===== src/rtl/panel_scroll_if.sv =====
// Panel scroll control bus: run/step controls toward the scroll controller and
// the shared cell select code, shift strobe and scroll position back out.
//   en, dir, speed, step : controls driven by the master (host/sequencer)
//   sel0, sel1           : select code broadcast to every panel cell
//   shift, wrap          : one-cycle strobes while a shift code is presented
//   pos                  : current scroll position, 0..N_COLS-1
interface panel_scroll_if #(
    parameter int POS_W = 3
);
    logic             en;
    logic             dir;
    logic [1:0]       speed;
    logic             step;
    logic             sel0;
    logic             sel1;
    logic             shift;
    logic             wrap;
    logic [POS_W-1:0] pos;

    modport master (
        output en, dir, speed, step,
        input  sel0, sel1, shift, pos, wrap
    );

    modport slave (
        input  en, dir, speed, step,
        output sel0, sel1, shift, pos, wrap
    );
endinterface


===== src/rtl/panel_scroll_ctrl.sv =====
// Timing/control end of the panel shift chain. Produces the shared {sel1,sel0}
// code (01 hold, 10 take previous neighbour, 11 take next neighbour), issues
// one-cycle shifts at a programmable rate or on a manual step edge, and tracks
// the scroll position modulo N_COLS.
// Ports:
//   clk  : system clock, rising edge
//   rst  : asynchronous active-high reset
//   bus  : panel_scroll_if slave (en/dir/speed/step in; sel/shift/wrap/pos out)
// All outputs come straight from flops; nothing from the inputs reaches them
// combinationally.
module panel_scroll_ctrl #(
    parameter int CLK_DIV = 50_000_000,
    parameter int N_COLS  = 8,
    parameter int POS_W   = 3
) (
    input logic           clk,
    input logic           rst,
    panel_scroll_if.slave bus
);
    localparam int PW = $clog2(CLK_DIV);

    typedef enum logic [1:0] {IDLE, RUN, SHIFT} state_t;

    state_t           state, state_nx;
    logic [PW-1:0]    presc, presc_nx;
    logic [POS_W-1:0] pos, pos_nx;
    logic [1:0]       sel, sel_nx;
    logic             shift, shift_nx;
    logic             wrap, wrap_nx;
    logic             sdir, sdir_nx;
    logic             step_q;
    logic             step_edge;
    logic [31:0]      term;
    logic             at_term;

    // Terminal count follows speed live; ">=" makes a speed-up that leaves the
    // count beyond the new terminal fire on the next decision edge.
    assign term      = (32'(CLK_DIV) >> bus.speed) - 32'd1;
    assign at_term   = 32'(presc) >= term;
    assign step_edge = bus.step & ~step_q;

    always_comb begin
        state_nx = state;
        presc_nx = presc;
        pos_nx   = pos;
        sdir_nx  = sdir;
        sel_nx   = 2'b01;
        shift_nx = 1'b0;
        wrap_nx  = 1'b0;
        case (state)
            IDLE: begin
                // en takes priority over a coincident step edge
                if (bus.en) begin
                    state_nx = RUN;
                    presc_nx = '0;
                end else if (step_edge) begin
                    state_nx = SHIFT;
                end
            end
            RUN: begin
                // pausing beats a same-cycle terminal count
                if (!bus.en) begin
                    state_nx = IDLE;
                    presc_nx = '0;
                end else if (at_term) begin
                    state_nx = SHIFT;
                    presc_nx = '0;
                end else begin
                    presc_nx = presc + PW'(1);
                end
            end
            SHIFT: begin
                state_nx = bus.en ? RUN : IDLE;
                presc_nx = '0;
                if (sdir)
                    pos_nx = (pos == '0) ? POS_W'(N_COLS - 1) : pos - POS_W'(1);
                else
                    pos_nx = (pos == POS_W'(N_COLS - 1)) ? '0 : pos + POS_W'(1);
            end
            default: state_nx = IDLE;
        endcase

        // dir is captured at the decision edge and held for the SHIFT cycle;
        // pos is stable until the edge that ends SHIFT, so wrap uses it here.
        if (state_nx == SHIFT) begin
            sdir_nx  = bus.dir;
            sel_nx   = {1'b1, bus.dir};
            shift_nx = 1'b1;
            wrap_nx  = bus.dir ? (pos == '0) : (pos == POS_W'(N_COLS - 1));
        end
    end

    always_ff @(posedge clk or posedge rst) begin
        if (rst) begin
            state  <= IDLE;
            presc  <= '0;
            pos    <= '0;
            sel    <= 2'b00;
            shift  <= 1'b0;
            wrap   <= 1'b0;
            sdir   <= 1'b0;
            step_q <= 1'b0;
        end else begin
            state  <= state_nx;
            presc  <= presc_nx;
            pos    <= pos_nx;
            sel    <= sel_nx;
            shift  <= shift_nx;
            wrap   <= wrap_nx;
            sdir   <= sdir_nx;
            step_q <= bus.step;
        end
    end

    assign bus.sel0  = sel[0];
    assign bus.sel1  = sel[1];
    assign bus.shift = shift;
    assign bus.wrap  = wrap;
    assign bus.pos   = pos;
endmodule

===== src/flat_wrapper.sv =====
// flat-port wrapper written by rule: the top's interface ports become plain ports
module panel_scroll_ctrl_flat 
#(
    parameter int CLK_DIV = 50_000_000,
    parameter int N_COLS  = 8,
    parameter int POS_W   = 3
)
  (clk, rst, bus_en, bus_dir, bus_speed, bus_step, bus_sel0, bus_sel1, bus_shift, bus_pos, bus_wrap);
  panel_scroll_if #(.POS_W(POS_W)) bus_i ();
  input logic clk;
  input logic rst;
  input wire logic [$bits(bus_i.en)-1:0] bus_en;
  input wire logic [$bits(bus_i.dir)-1:0] bus_dir;
  input wire logic [$bits(bus_i.speed)-1:0] bus_speed;
  input wire logic [$bits(bus_i.step)-1:0] bus_step;
  output wire logic [$bits(bus_i.sel0)-1:0] bus_sel0;
  output wire logic [$bits(bus_i.sel1)-1:0] bus_sel1;
  output wire logic [$bits(bus_i.shift)-1:0] bus_shift;
  output wire logic [$bits(bus_i.pos)-1:0] bus_pos;
  output wire logic [$bits(bus_i.wrap)-1:0] bus_wrap;
  assign bus_i.en = bus_en;
  assign bus_i.dir = bus_dir;
  assign bus_i.speed = bus_speed;
  assign bus_i.step = bus_step;
  assign bus_sel0 = bus_i.sel0;
  assign bus_sel1 = bus_i.sel1;
  assign bus_shift = bus_i.shift;
  assign bus_pos = bus_i.pos;
  assign bus_wrap = bus_i.wrap;
  panel_scroll_ctrl #(.CLK_DIV(CLK_DIV), .N_COLS(N_COLS), .POS_W(POS_W)) u_core (.clk(clk), .rst(rst), .bus(bus_i));
endmodule

===== config.mk =====
export PLATFORM = asap7
export DESIGN_NAME = panel_scroll_ctrl_flat
export DESIGN_NICKNAME = d
export VERILOG_FILES = /design/src/rtl/panel_scroll_if.sv /design/src/rtl/panel_scroll_ctrl.sv /design/src/flat_wrapper.sv
export SDC_FILE = /design/constraint.sdc
export NUM_CORES = 1
export LEC_CHECK = 0
export ABC_AREA = 1
export BUFFER_PORTS_ARGS = -buffer_cell BUFx3_ASAP7_75t_R
export CORE_UTILIZATION = 65
export CORNER = TC
export CTS_CLUSTER_SIZE = 30
export DETAILED_ROUTE_END_ITERATION = 7
export GPL_ROUTABILITY_DRIVEN = 0
export HOLD_SLACK_MARGIN = 10.0
export PLACE_DENSITY = 0.85
export SYNTH_ARGS = -nofsm -noshare
export SYNTH_HDL_FRONTEND = slang
export SYNTH_SLANG_ARGS = --single-unit

===== constraint.sdc =====
# times in ps, capacitances in fF
create_clock -name clk -period 985 [get_ports clk]
set_clock_uncertainty 15 [all_clocks]
set_input_delay 147.75 -clock clk [delete_from_list [all_inputs] [get_ports clk]]
set_output_delay 147.75 -clock clk [all_outputs]
set_load 5 [all_outputs]

==> results of run 1 <==
-- registers in the layout (all words and copies together), names as in the netlist --
signal / count
u_core.step_q: 1
u_core.sdir: 1
u_core.sel: 2
u_core.bus.pos: 3
u_core.bus.wrap: 1
u_core.presc: 26
u_core.state: 1
-- worst min path at each step --
| stage | start | endpoint | slack, ps | cells after the start |
|---|---|---|---|---|
| detailed placement | u_core.presc[25] | u_core.presc[25] | 55 | 1 |
| floorplan | u_core.presc[25] | u_core.presc[25] | 50 | 1 |
| global placement | u_core.presc[25] | u_core.presc[25] | 54 | 1 |
| CTS | u_core.presc[25] | u_core.presc[25] | 53 | 1 |
| finish | u_core.presc[25] | u_core.presc[25] | 53 | 1 |
| global route | u_core.presc[25] | u_core.presc[25] | 55 | 1 |
-- layout make-up --
type,instances,area [sq um]
multi-input cells,225,25.9
fillers,345,16.4
flip-flops and latches,35,13.3
inverters,51,2.35
well taps,58,1.69
tie cells,35,1.53
repair buffers,16,1.52
clock buffers,7,0.744
clock inverters,1,0.0729
-- worst max-delay path: stages --
cell,delay (ps)
BUFx3,37
NAND2x2,37
INVx3,19
NAND2x1,15
NAND2x1,15
INVx1,13
NAND2x1,10
NOR2x1,12
NAND2x1,10
AOI21x1,18
NOR2x1,22
AOI21x1,55
BUFx3,64
NOR2x1,23
-- cells by family (layout without fill, tap and decap cells) --
group	count (synthesis)	after routing	share of synthesized area (%)
xor gates and xnor gates	24	24	8.86
AOI/OAI and AO/OA	66	66	17.2
other	1	35	0.101
DFF	35	35	30.5
and+or+nand+nor	132	132	32.6
buffers and inverters	64	75	9.73
adders and majority gates	3	3	0.906
-- placed cells by master (no fill, tap or decap), types with 4 or more instances in the layout --
| cell | instances |
|---|---|
| AND3x1 | 6 |
| XOR2x2 | 18 |
| DFFASRHQNx1 | 35 |
| OAI21x1 | 22 |
| AO21x1 | 8 |
| NAND3x1 | 11 |
| BUFx2 | 5 |
| AND2x2 | 10 |
| NOR2x2 | 22 |
| BUFx3 | 15 |
| NAND2x1 | 31 |
| TIEHIx1 | 35 |
| OA21x2 | 7 |
| XNOR2x2 | 6 |
| NOR2x1 | 34 |
| OR2x2 | 4 |
| AOI21x1 | 24 |
| INVx1 | 47 |
-- layer usage --
metal  up-vias  track usage, %  wire length, um
M5           0            2.18                9
M7           -               0                0
M2        1432            20.0              256
M6           0               0                0
M1        1069               -                -
M4           9            1.97               55
M3         109            18.5              352
-- power breakdown --
group / total [mW] / switching [mW] / internal, mW / leakage, nW
Clock: 0.0274 / 0.0142 / 0.0132 / 0.964
Combinational: 0.0278 / 0.0177 / 0.0100 / 28.4
Sequential: 0.0321 / 0.00272 / 0.0293 / 5.20
Total: 0.0873 / 0.0347 / 0.0526 / 34.6
-- per-stage QoR --
step	util [%]	cell area, sq um	std cells	hold WS, ps	power [mW]
final	74.2	47.1	428	53.3	0.0873
after global routing	74.2	47.1	428	54.5	0.0899
after CTS	74.2	47.1	428	53.4	0.0877
after detailed placement	72.9	46.2	420	55.0	0.0607
after global placement	72.6	46.0	419	54.0	0.0597
after floorplan	-	44.9	359	49.9	0.0570
==> flow_summary.json, run 1 <==
{
  "clkTransAtPathRegs_ps": 32,
  "die_w_um": 10.2,
  "yosysSeqAreaShare_pct": 30.5,
  "grt_use_total_pct": 8.79,
  "post-route-drc-count": 0,
  "fin_crit_sh_pct": 49.5,
  "synthCells": 325,
  "power_density_nw_per_um2": 1850,
  "setup.worst_path.start_class": "input port",
  "grt-ovfl-total": 0,
  "peakVddDrop_mv": 0.618,
  "startpoint": "bus_speed[0]",
  "ys_ff_latch": 35,
  "port_buffers": 13,
  "yosys.area.top_type_share_pct": 30.5,
  "synth_area_leaders": "DFFASRHQNx1 31%, NOR2x2 7.4%, NOR2x1 6.8%",
  "synth_top_cell_by_area": "DFFASRHQNx1",
  "vias_per_cell": 6.12,
  "postSynthAreaPerCell_sq_um": 0.134,
  "maxSlewHeadroom_pct": 65.5,
  "design.core.area_sq_um": 63.4,
  "rr_endpoint": "u_core.presc[24]",
  "grt_pass1_wl_mm": 1.15,
  "grt_start_max_net_pins": 36,
  "initial_utilization_pct": 68.5,
  "ys_types": 33,
  "grt_pass1_vias": 2537,
  "wl_um": 674,
  "syn-cell-area_sq_um": 43.4,
  "drv_cap": 0,
  "cts_resized": 0,
  "post_drt_wl_per_cell_um": 1.57,
  "fp.dieArea_sq_um": 104,
  "first_pass_iters": 6,
  "tns_ps": 0,
  "endpoint": "u_core.presc[24]",
  "layout_setup_ws_ps": 498,
  "cts_made_buffers": 5,
  "ys_top_cells_by_count": "47 x INVx1, 35 x DFFASRHQNx1, 34 x NOR2x1",
  "ant_nets": 0,
  "drive_gt1_share_pct": 27.6,
  "async_reset_ff_share_pct": 100,
  "dp_worst_setup_slack_ps": 448,
  "drv_slew": 0,
  "r2r_slack_ps": 553,
  "hold_class": "reg2reg",
  "max_freq_ghz": 2.05,
  "synthToLayoutAreaGrowth_pct": 8.36,
  "yosysWarningCount": 1,
  "hpwl_um": 546,
  "crit_required_ps": 1014,
  "first_iter_violations": 63,
  "p_leak_nw": 34.6,
  "ctsHoldBuffers": 0,
  "r2r-start": "u_core.presc[14]",
  "vias": 2619,
  "tightest_slew_ps": 110,
  "final_nets": 376,
  "status": "finished clean",
  "tritoncts": "built",
  "ys.flop_type": "DFFASRHQNx1",
  "io_pins": 14,
  "row_count": 29,
  "critPathKind": "in2reg",
  "h-tree-depth": 2,
  "min_period_ps": 487,
  "antenna_cells": 0,
  "clk_path_buf_depth": 2,
  "cts_num_sinks": 35,
  "cp_max_fo": 19,
  "critPathCaptureType": "flop",
  "crit_arrival_ps": 517,
  "clock_latency_ps": 52,
  "die_h_um": 10.2,
  "rsz0062_at_grt": "false",
  "cts-root-buf": "BUFx2",
  "hold_viol": 0,
  "synthMostInstantiatedCell": "INVx1",
  "setup_viol": 0,
  "cts_setup_buffers": 0,
  "rr_worst_depth": 11
}
No activity file was read; power rests on OpenSTA's default activity.
==> inputs of run 2 (changes only) <==
--- a/config.mk
+++ b/config.mk
@@ -7,13 +7,13 @@
 export LEC_CHECK = 0
 export ABC_AREA = 1
 export BUFFER_PORTS_ARGS = -buffer_cell BUFx3_ASAP7_75t_R
-export CORE_UTILIZATION = 65
+export CORE_UTILIZATION = 56
 export CORNER = TC
 export CTS_CLUSTER_SIZE = 30
 export DETAILED_ROUTE_END_ITERATION = 7
 export GPL_ROUTABILITY_DRIVEN = 0
 export HOLD_SLACK_MARGIN = 10.0
-export PLACE_DENSITY = 0.85
+export PLACE_DENSITY = 0.78
 export SYNTH_ARGS = -nofsm -noshare
 export SYNTH_HDL_FRONTEND = slang
 export SYNTH_SLANG_ARGS = --single-unit
==> constraint.sdc (replaced) <==
# times in ps, capacitances in fF
create_clock -name clk -period 400 [get_ports clk]
set_clock_uncertainty 15 [all_clocks]
set_input_delay 60 -clock clk [delete_from_list [all_inputs] [get_ports clk]]
set_output_delay 60 -clock clk [all_outputs]
set_load 5 [all_outputs]
==> flow_summary.json, run 2 (synthesized netlist as in run 1, its figures left out) <==
{
  "wl_um": 688,
  "largest_reg_flops": 26,
  "crit_arrival_ps": 405,
  "final_cells": 443,
  "grt_start_max_net_pins": 20,
  "tns_ps": 0,
  "h-tree-depth": 2,
  "grt_pass1_wl_mm": 1.18,
  "rsz0062_at_grt": "false",
  "row_count": 32,
  "rr_endpoint": "u_core.presc[24]",
  "first_iter_violations": 85,
  "regMostFlops": "u_core.presc",
  "first_pass_iters": 3,
  "fp.dieArea_sq_um": 117,
  "max_freq_ghz": 2.59,
  "die_h_um": 10.8,
  "r2r_slack_ps": 14,
  "min_period_ps": 386,
  "drive_gt1_share_pct": 29.3,
  "tritoncts": "built",
  "grt_use_total_pct": 7.97,
  "hpwl_um": 564,
  "clk_path_buf_depth": 2,
  "io_pins": 14,
  "critPathKind": "reg2reg",
  "cts_num_sinks": 35,
  "design.core.area_sq_um": 75.6,
  "cpPeakStageDelay_ps": 80,
  "p_leak_nw": 35.5,
  "port_buffers": 13,
  "post-route-drc-count": 0,
  "ctsHoldBuffers": 4,
  "final_cell_mix": "47 x INVx1, 35 x DFFASRHQNx1, 35 x TIEHIx1",
  "r2r-start": "u_core.state[0]",
  "post_drt_wl_per_cell_um": 1.55,
  "cp_max_fo": 4,
  "largestRegisters": "u_core.presc x26, u_core.bus.pos x3, u_core.sel x2",
  "setup_viol": 0,
  "critPathCaptureType": "flop",
  "min_from": "bus_step",
  "cts_resized": 0,
  "multi_input_area_sq_um": 25.9,
  "vias_per_cell": 6.13,
  "status": "finished clean",
  "drv_slew": 0,
  "fin_crit_sh_pct": 96.5,
  "ant_nets": 0,
  "cpMostUsedCell": "NOR2x1",
  "antenna_cells": 0,
  "seq_area_sq_um": 13.3,
  "crit_chain": "INVx1 -> NOR2x1 -> AOI21x1 -> NOR2x1 -> NAND3x1 -> NOR3x1 -> NAND3x1 -> XNOR2x2 -> NOR2x1",
  "tightest_slew_ps": 162,
  "crit_required_ps": 419,
  "final_nets": 385,
  "synthToLayoutAreaGrowth_pct": 10.2,
  "hold_end": "u_core.step_q",
  "cts_made_buffers": 5,
  "cts-root-buf": "BUFx2",
  "num-fill-cells": 420,
  "hold_class": "in2reg",
  "clkTransAtPathRegs_ps": 35,
  "grt-ovfl-total": 0,
  "setup.worst_path.start_class": "flop",
  "fin_util_pct": 63.3,
  "cts_setup_buffers": 0,
  "initial_utilization_pct": 57.5,
  "clock_latency_ps": 53,
  "die_w_um": 10.8,
  "hold_viol": 0,
  "crit_slowest_cell": "DFFASRHQNx1",
  "peakVddDrop_mv": 1.21,
  "rr_worst_depth": 9,
  "dp.cells": 431,
  "drv_cap": 0,
  "power_density_nw_per_um2": 4410,
  "maxSlewHeadroom_pct": 49.3,
  "hold_path_depth": 3,
  "grt_pass1_vias": 2553,
  "vias": 2716,
  "final_common_cell": "INVx1"
}
run 2: changes by cell type in the layout (fill, tap and decap cells not counted), sizes merged:
cell and change:
BUF +9
run 2: worst max path at each step:
stage / start / end / slack, ps / cells after the start
final: u_core.state[0] / u_core.presc[24] / 14 / 9
after global routing: u_core.state[0] / u_core.presc[24] / 3 / 9
after CTS: u_core.state[0] / u_core.presc[24] / 17 / 9
after detailed placement: bus_speed[0] / u_core.presc[25] / 16 / 13
after global placement: bus_speed[0] / u_core.presc[25] / 22 / 13
after floorplan: u_core.state[0] / u_core.presc[18] / 46 / 10
run 2: per-stage QoR:
step                      power (mW)  setup WS [ps]  instance area (sq um)  hold WS, ps
after floorplan                0.140           46.2                   44.9         34.6
after global placement         0.149           21.7                   46.9         49.9
after detailed placement       0.150           16.2                   46.9         50.3
after CTS                      0.212           17.0                   47.9         18.9
after global routing           0.218           2.56                   47.9         16.2
final                          0.211           14.0                   47.9         19.5
run 2: report_power, final:
part / leakage, nW / switching [mW] / internal (mW)
registers: 5.20 / 0.00639 / 0.0722
logic: 29.5 / 0.0438 / 0.0257
clock network: 0.819 / 0.0359 / 0.0268
total: 35.5 / 0.0862 / 0.125
run 2: final cells by class:
type	count	share of cell area, %
clock buffers	7	1.34
clock inverters	1	0.183
inverters	51	4.90
multi-input cells	225	54.1
flip-flops and latches	35	27.7
well taps	64	3.90
tie cells	35	3.20
repair buffers	25	4.69
run 2: worst max-delay path, delay by kind of cell, from the launching register on:
kind,cells,cell delay [ps]
simple gates,6,166
flops,1,80
xor+xnor,1,42
compound gates,1,35
buf+inv,1,25
run 2: layer usage:
| layer | wire [um] | GRT usage [%] | part of all wire, % | vias up |
|---|---|---|---|---|
| M5 | 6 | 1.56 | 0.87 | 0 |
| M7 | 0 | 0 | 0 | - |
| M3 | 356 | 16.6 | 52 | 102 |
| M1 | - | - | - | 1087 |
| M4 | 45 | 2.07 | 6.5 | 5 |
| M2 | 279 | 18.4 | 41 | 1522 |
| M6 | 0 | 0 | 0 | 0 |
==> inputs of run 3 (changes only) <==
--- a/config.mk
+++ b/config.mk
@@ -7,13 +7,13 @@
 export LEC_CHECK = 0
 export ABC_AREA = 1
 export BUFFER_PORTS_ARGS = -buffer_cell BUFx3_ASAP7_75t_R
-export CORE_UTILIZATION = 56
+export CORE_UTILIZATION = 62
 export CORNER = TC
 export CTS_CLUSTER_SIZE = 30
 export DETAILED_ROUTE_END_ITERATION = 7
 export GPL_ROUTABILITY_DRIVEN = 0
 export HOLD_SLACK_MARGIN = 10.0
-export PLACE_DENSITY = 0.78
+export PLACE_DENSITY = 0.82
 export SYNTH_ARGS = -nofsm -noshare
 export SYNTH_HDL_FRONTEND = slang
 export SYNTH_SLANG_ARGS = --single-unit
==> constraint.sdc (replaced) <==
# times in ps, capacitances in fF
create_clock -name clk -period 440 [get_ports clk]
set_clock_uncertainty 15 [all_clocks]
set_input_delay 66 -clock clk [delete_from_list [all_inputs] [get_ports clk]]
set_output_delay 66 -clock clk [all_outputs]
set_load 5 [all_outputs]
==> flow_summary.json, run 3 (synthesized netlist as in run 1, its figures left out) <==
{
  "grt_start_max_net_pins": 36,
  "hold_path_depth": 3,
  "cpMostUsedCell": "NOR2x1",
  "drive_gt1_share_pct": 28.3,
  "final_cell_area_sq_um": 47.3,
  "layout_setup_ws_ps": 38.0,
  "cpPeakStageDelay_ps": 79,
  "crit_arrival_ps": 422,
  "hold_class": "in2reg",
  "fin_crit_sh_pct": 91.4,
  "post_drt_wl_per_cell_um": 1.55,
  "drv_slew": 0,
  "largestRegisters": "u_core.presc x26, u_core.bus.pos x3, u_core.sel x2",
  "dr_wl_m4_um": 51,
  "die_h_um": 10.4,
  "maxSlewHeadroom_pct": 66.0,
  "peakVddDrop_mv": 2.25,
  "placed_cell_area_sq_um": 46.3,
  "post-route-drc-count": 0,
  "largest_reg_flops": 26,
  "clk_path_buf_depth": 2,
  "first_pass_iters": 4,
  "dp_worst_setup_slack_ps": 35.8,
  "first_iter_violations": 84,
  "final_cell_mix": "47 x INVx1, 35 x DFFASRHQNx1, 35 x TIEHIx1",
  "min_period_ps": 402,
  "cts_num_sinks": 35,
  "row_count": 30,
  "grt-ovfl-total": 0,
  "hold_viol": 0,
  "clkTransAtPathRegs_ps": 37,
  "setup.worst_path.start_class": "flop",
  "final_nets": 380,
  "critPathKind": "reg2reg",
  "tns_ps": 0,
  "ant_nets": 0,
  "fp.dieArea_sq_um": 108,
  "io_pins": 14,
  "p_leak_nw": 34.7,
  "switching_share_pct": 42.0,
  "hpwl_um": 539,
  "p_switching_mw": 0.0807,
  "antenna_cells": 0,
  "seq_power_share_pct": 37.3,
  "crit_required_ps": 460,
  "fin_total_pwr_mw": 0.192,
  "critPathCaptureType": "flop",
  "cts_setup_buffers": 0,
  "wl_um": 673,
  "power_density_nw_per_um2": 4060,
  "tritoncts": "built",
  "initial_utilization_pct": 64.5,
  "regMostFlops": "u_core.presc",
  "vias_per_cell": 6.19,
  "tightest_slew_ps": 109,
  "h-tree-depth": 2,
  "crit_chain": "INVx1 -> NOR2x1 -> AOI21x1 -> NOR2x1 -> NAND3x1 -> NOR3x1 -> NAND3x1 -> XNOR2x2 -> NOR2x1",
  "design.core.area_sq_um": 67.4,
  "grt_pass1_vias": 2570,
  "combPwrFrac_pct": 32.4,
  "grt_pass1_wl_mm": 1.16,
  "max_freq_ghz": 2.49,
  "cp_max_fo": 8,
  "cts_made_buffers": 5,
  "route.m3.wl_um": 351,
  "synthToLayoutAreaGrowth_pct": 8.90,
  "clock_latency_ps": 54,
  "rr_worst_depth": 9,
  "grt_use_total_pct": 8.11,
  "final_common_cell": "INVx1",
  "status": "finished clean",
  "setup_viol": 0,
  "internal_power_mw": 0.111,
  "p_clk_share_pct": 30.4,
  "vias": 2687,
  "port_buffers": 13,
  "drv_cap": 0,
  "drt-m2-wl_um": 262,
  "crit_slowest_cell": "DFFASRHQNx1",
  "cts-root-buf": "BUFx2",
  "rsz0062_at_grt": "false",
  "die_w_um": 10.4
}
[run 3: cell count changes in the layout (fill, tap and decap cells not counted)]
| cell | previous run | this run |
|---|---|---|
| INVx4 | 2 | 3 |
| BUFx2 | 10 | 8 |
| BUFx3 | 19 | 16 |
| BUFx6f | 2 | 1 |
[run 3: final cells by class]
| type | count | area [sq um] |
|---|---|---|
| clock buffers | 6 | 0.569 |
| clock inverters | 2 | 0.175 |
| fillers | 355 | 20.1 |
| inverters | 51 | 2.35 |
| multi-input cells | 225 | 25.9 |
| flip-flops and latches | 35 | 13.3 |
| well taps | 60 | 1.75 |
| tie cells | 35 | 1.53 |
| repair buffers | 20 | 1.76 |
[run 3: what timing repair did]
item | 4_1_cts | 5_1_grt
hold buffers | 3 | 0
hold endpoints to repair | 2 | 0
gates resized for setup | 0 | 0
[run 3: metrics by stage]
step	util, %	cells	hold slack (ps)
2_1_floorplan	-	359	40.6
3_3_place_gp	68.8	423	53.4
3_5_place_dp	68.8	423	55.8
4_1_cts	70.2	434	12.4
5_1_grt	70.2	434	12.6
6_report	70.2	434	13.6
[run 3: worst paths after layout]
path	slack, ps	endpoint	start
min in group asynchronous	25	u_core.presc[2]	rst
hold reg to reg	54	u_core.presc[25]	u_core.presc[25]
setup / recovery	38	u_core.presc[24]	u_core.state[0]
setup reg to reg	38	u_core.presc[24]	u_core.state[0]
max in group asynchronous	351	u_core.presc[24]	rst
hold / removal	14	u_core.state[0]	bus_en
[run 3: power by group through the flow]
stage	combinational [mW]	sequential, mW	clock (mW)
3_3_place_gp	0.0613	0.0734	0
4_1_cts	0.0625	0.0715	0.0588
3_5_place_dp	0.0619	0.0737	0
5_1_grt	0.0650	0.0720	0.0616
6_report	0.0622	0.0715	0.0583
2_1_floorplan	0.0548	0.0729	0
[run 3: per-layer routing]
metal / up-vias / global-route usage (%) / part of all wire (%)
M2: 1497 / 18.6 / 39
M1: 1077 / - / -
M4: 9 / 2.12 / 7.6
M5: 0 / 1.39 / 1.2
M6: 0 / 0 / 0
M7: - / 0 / 0
M3: 104 / 17.1 / 52
[run 3: worst max-delay path, delay by kind of cell (launching register included)]
family	cells	cell delay (ps)
DFF	1	79
buffers and inverters	1	25
AOI/OAI and AO/OA	1	48
xor gates and xnor gates	1	42
and+or+nand+nor	6	171
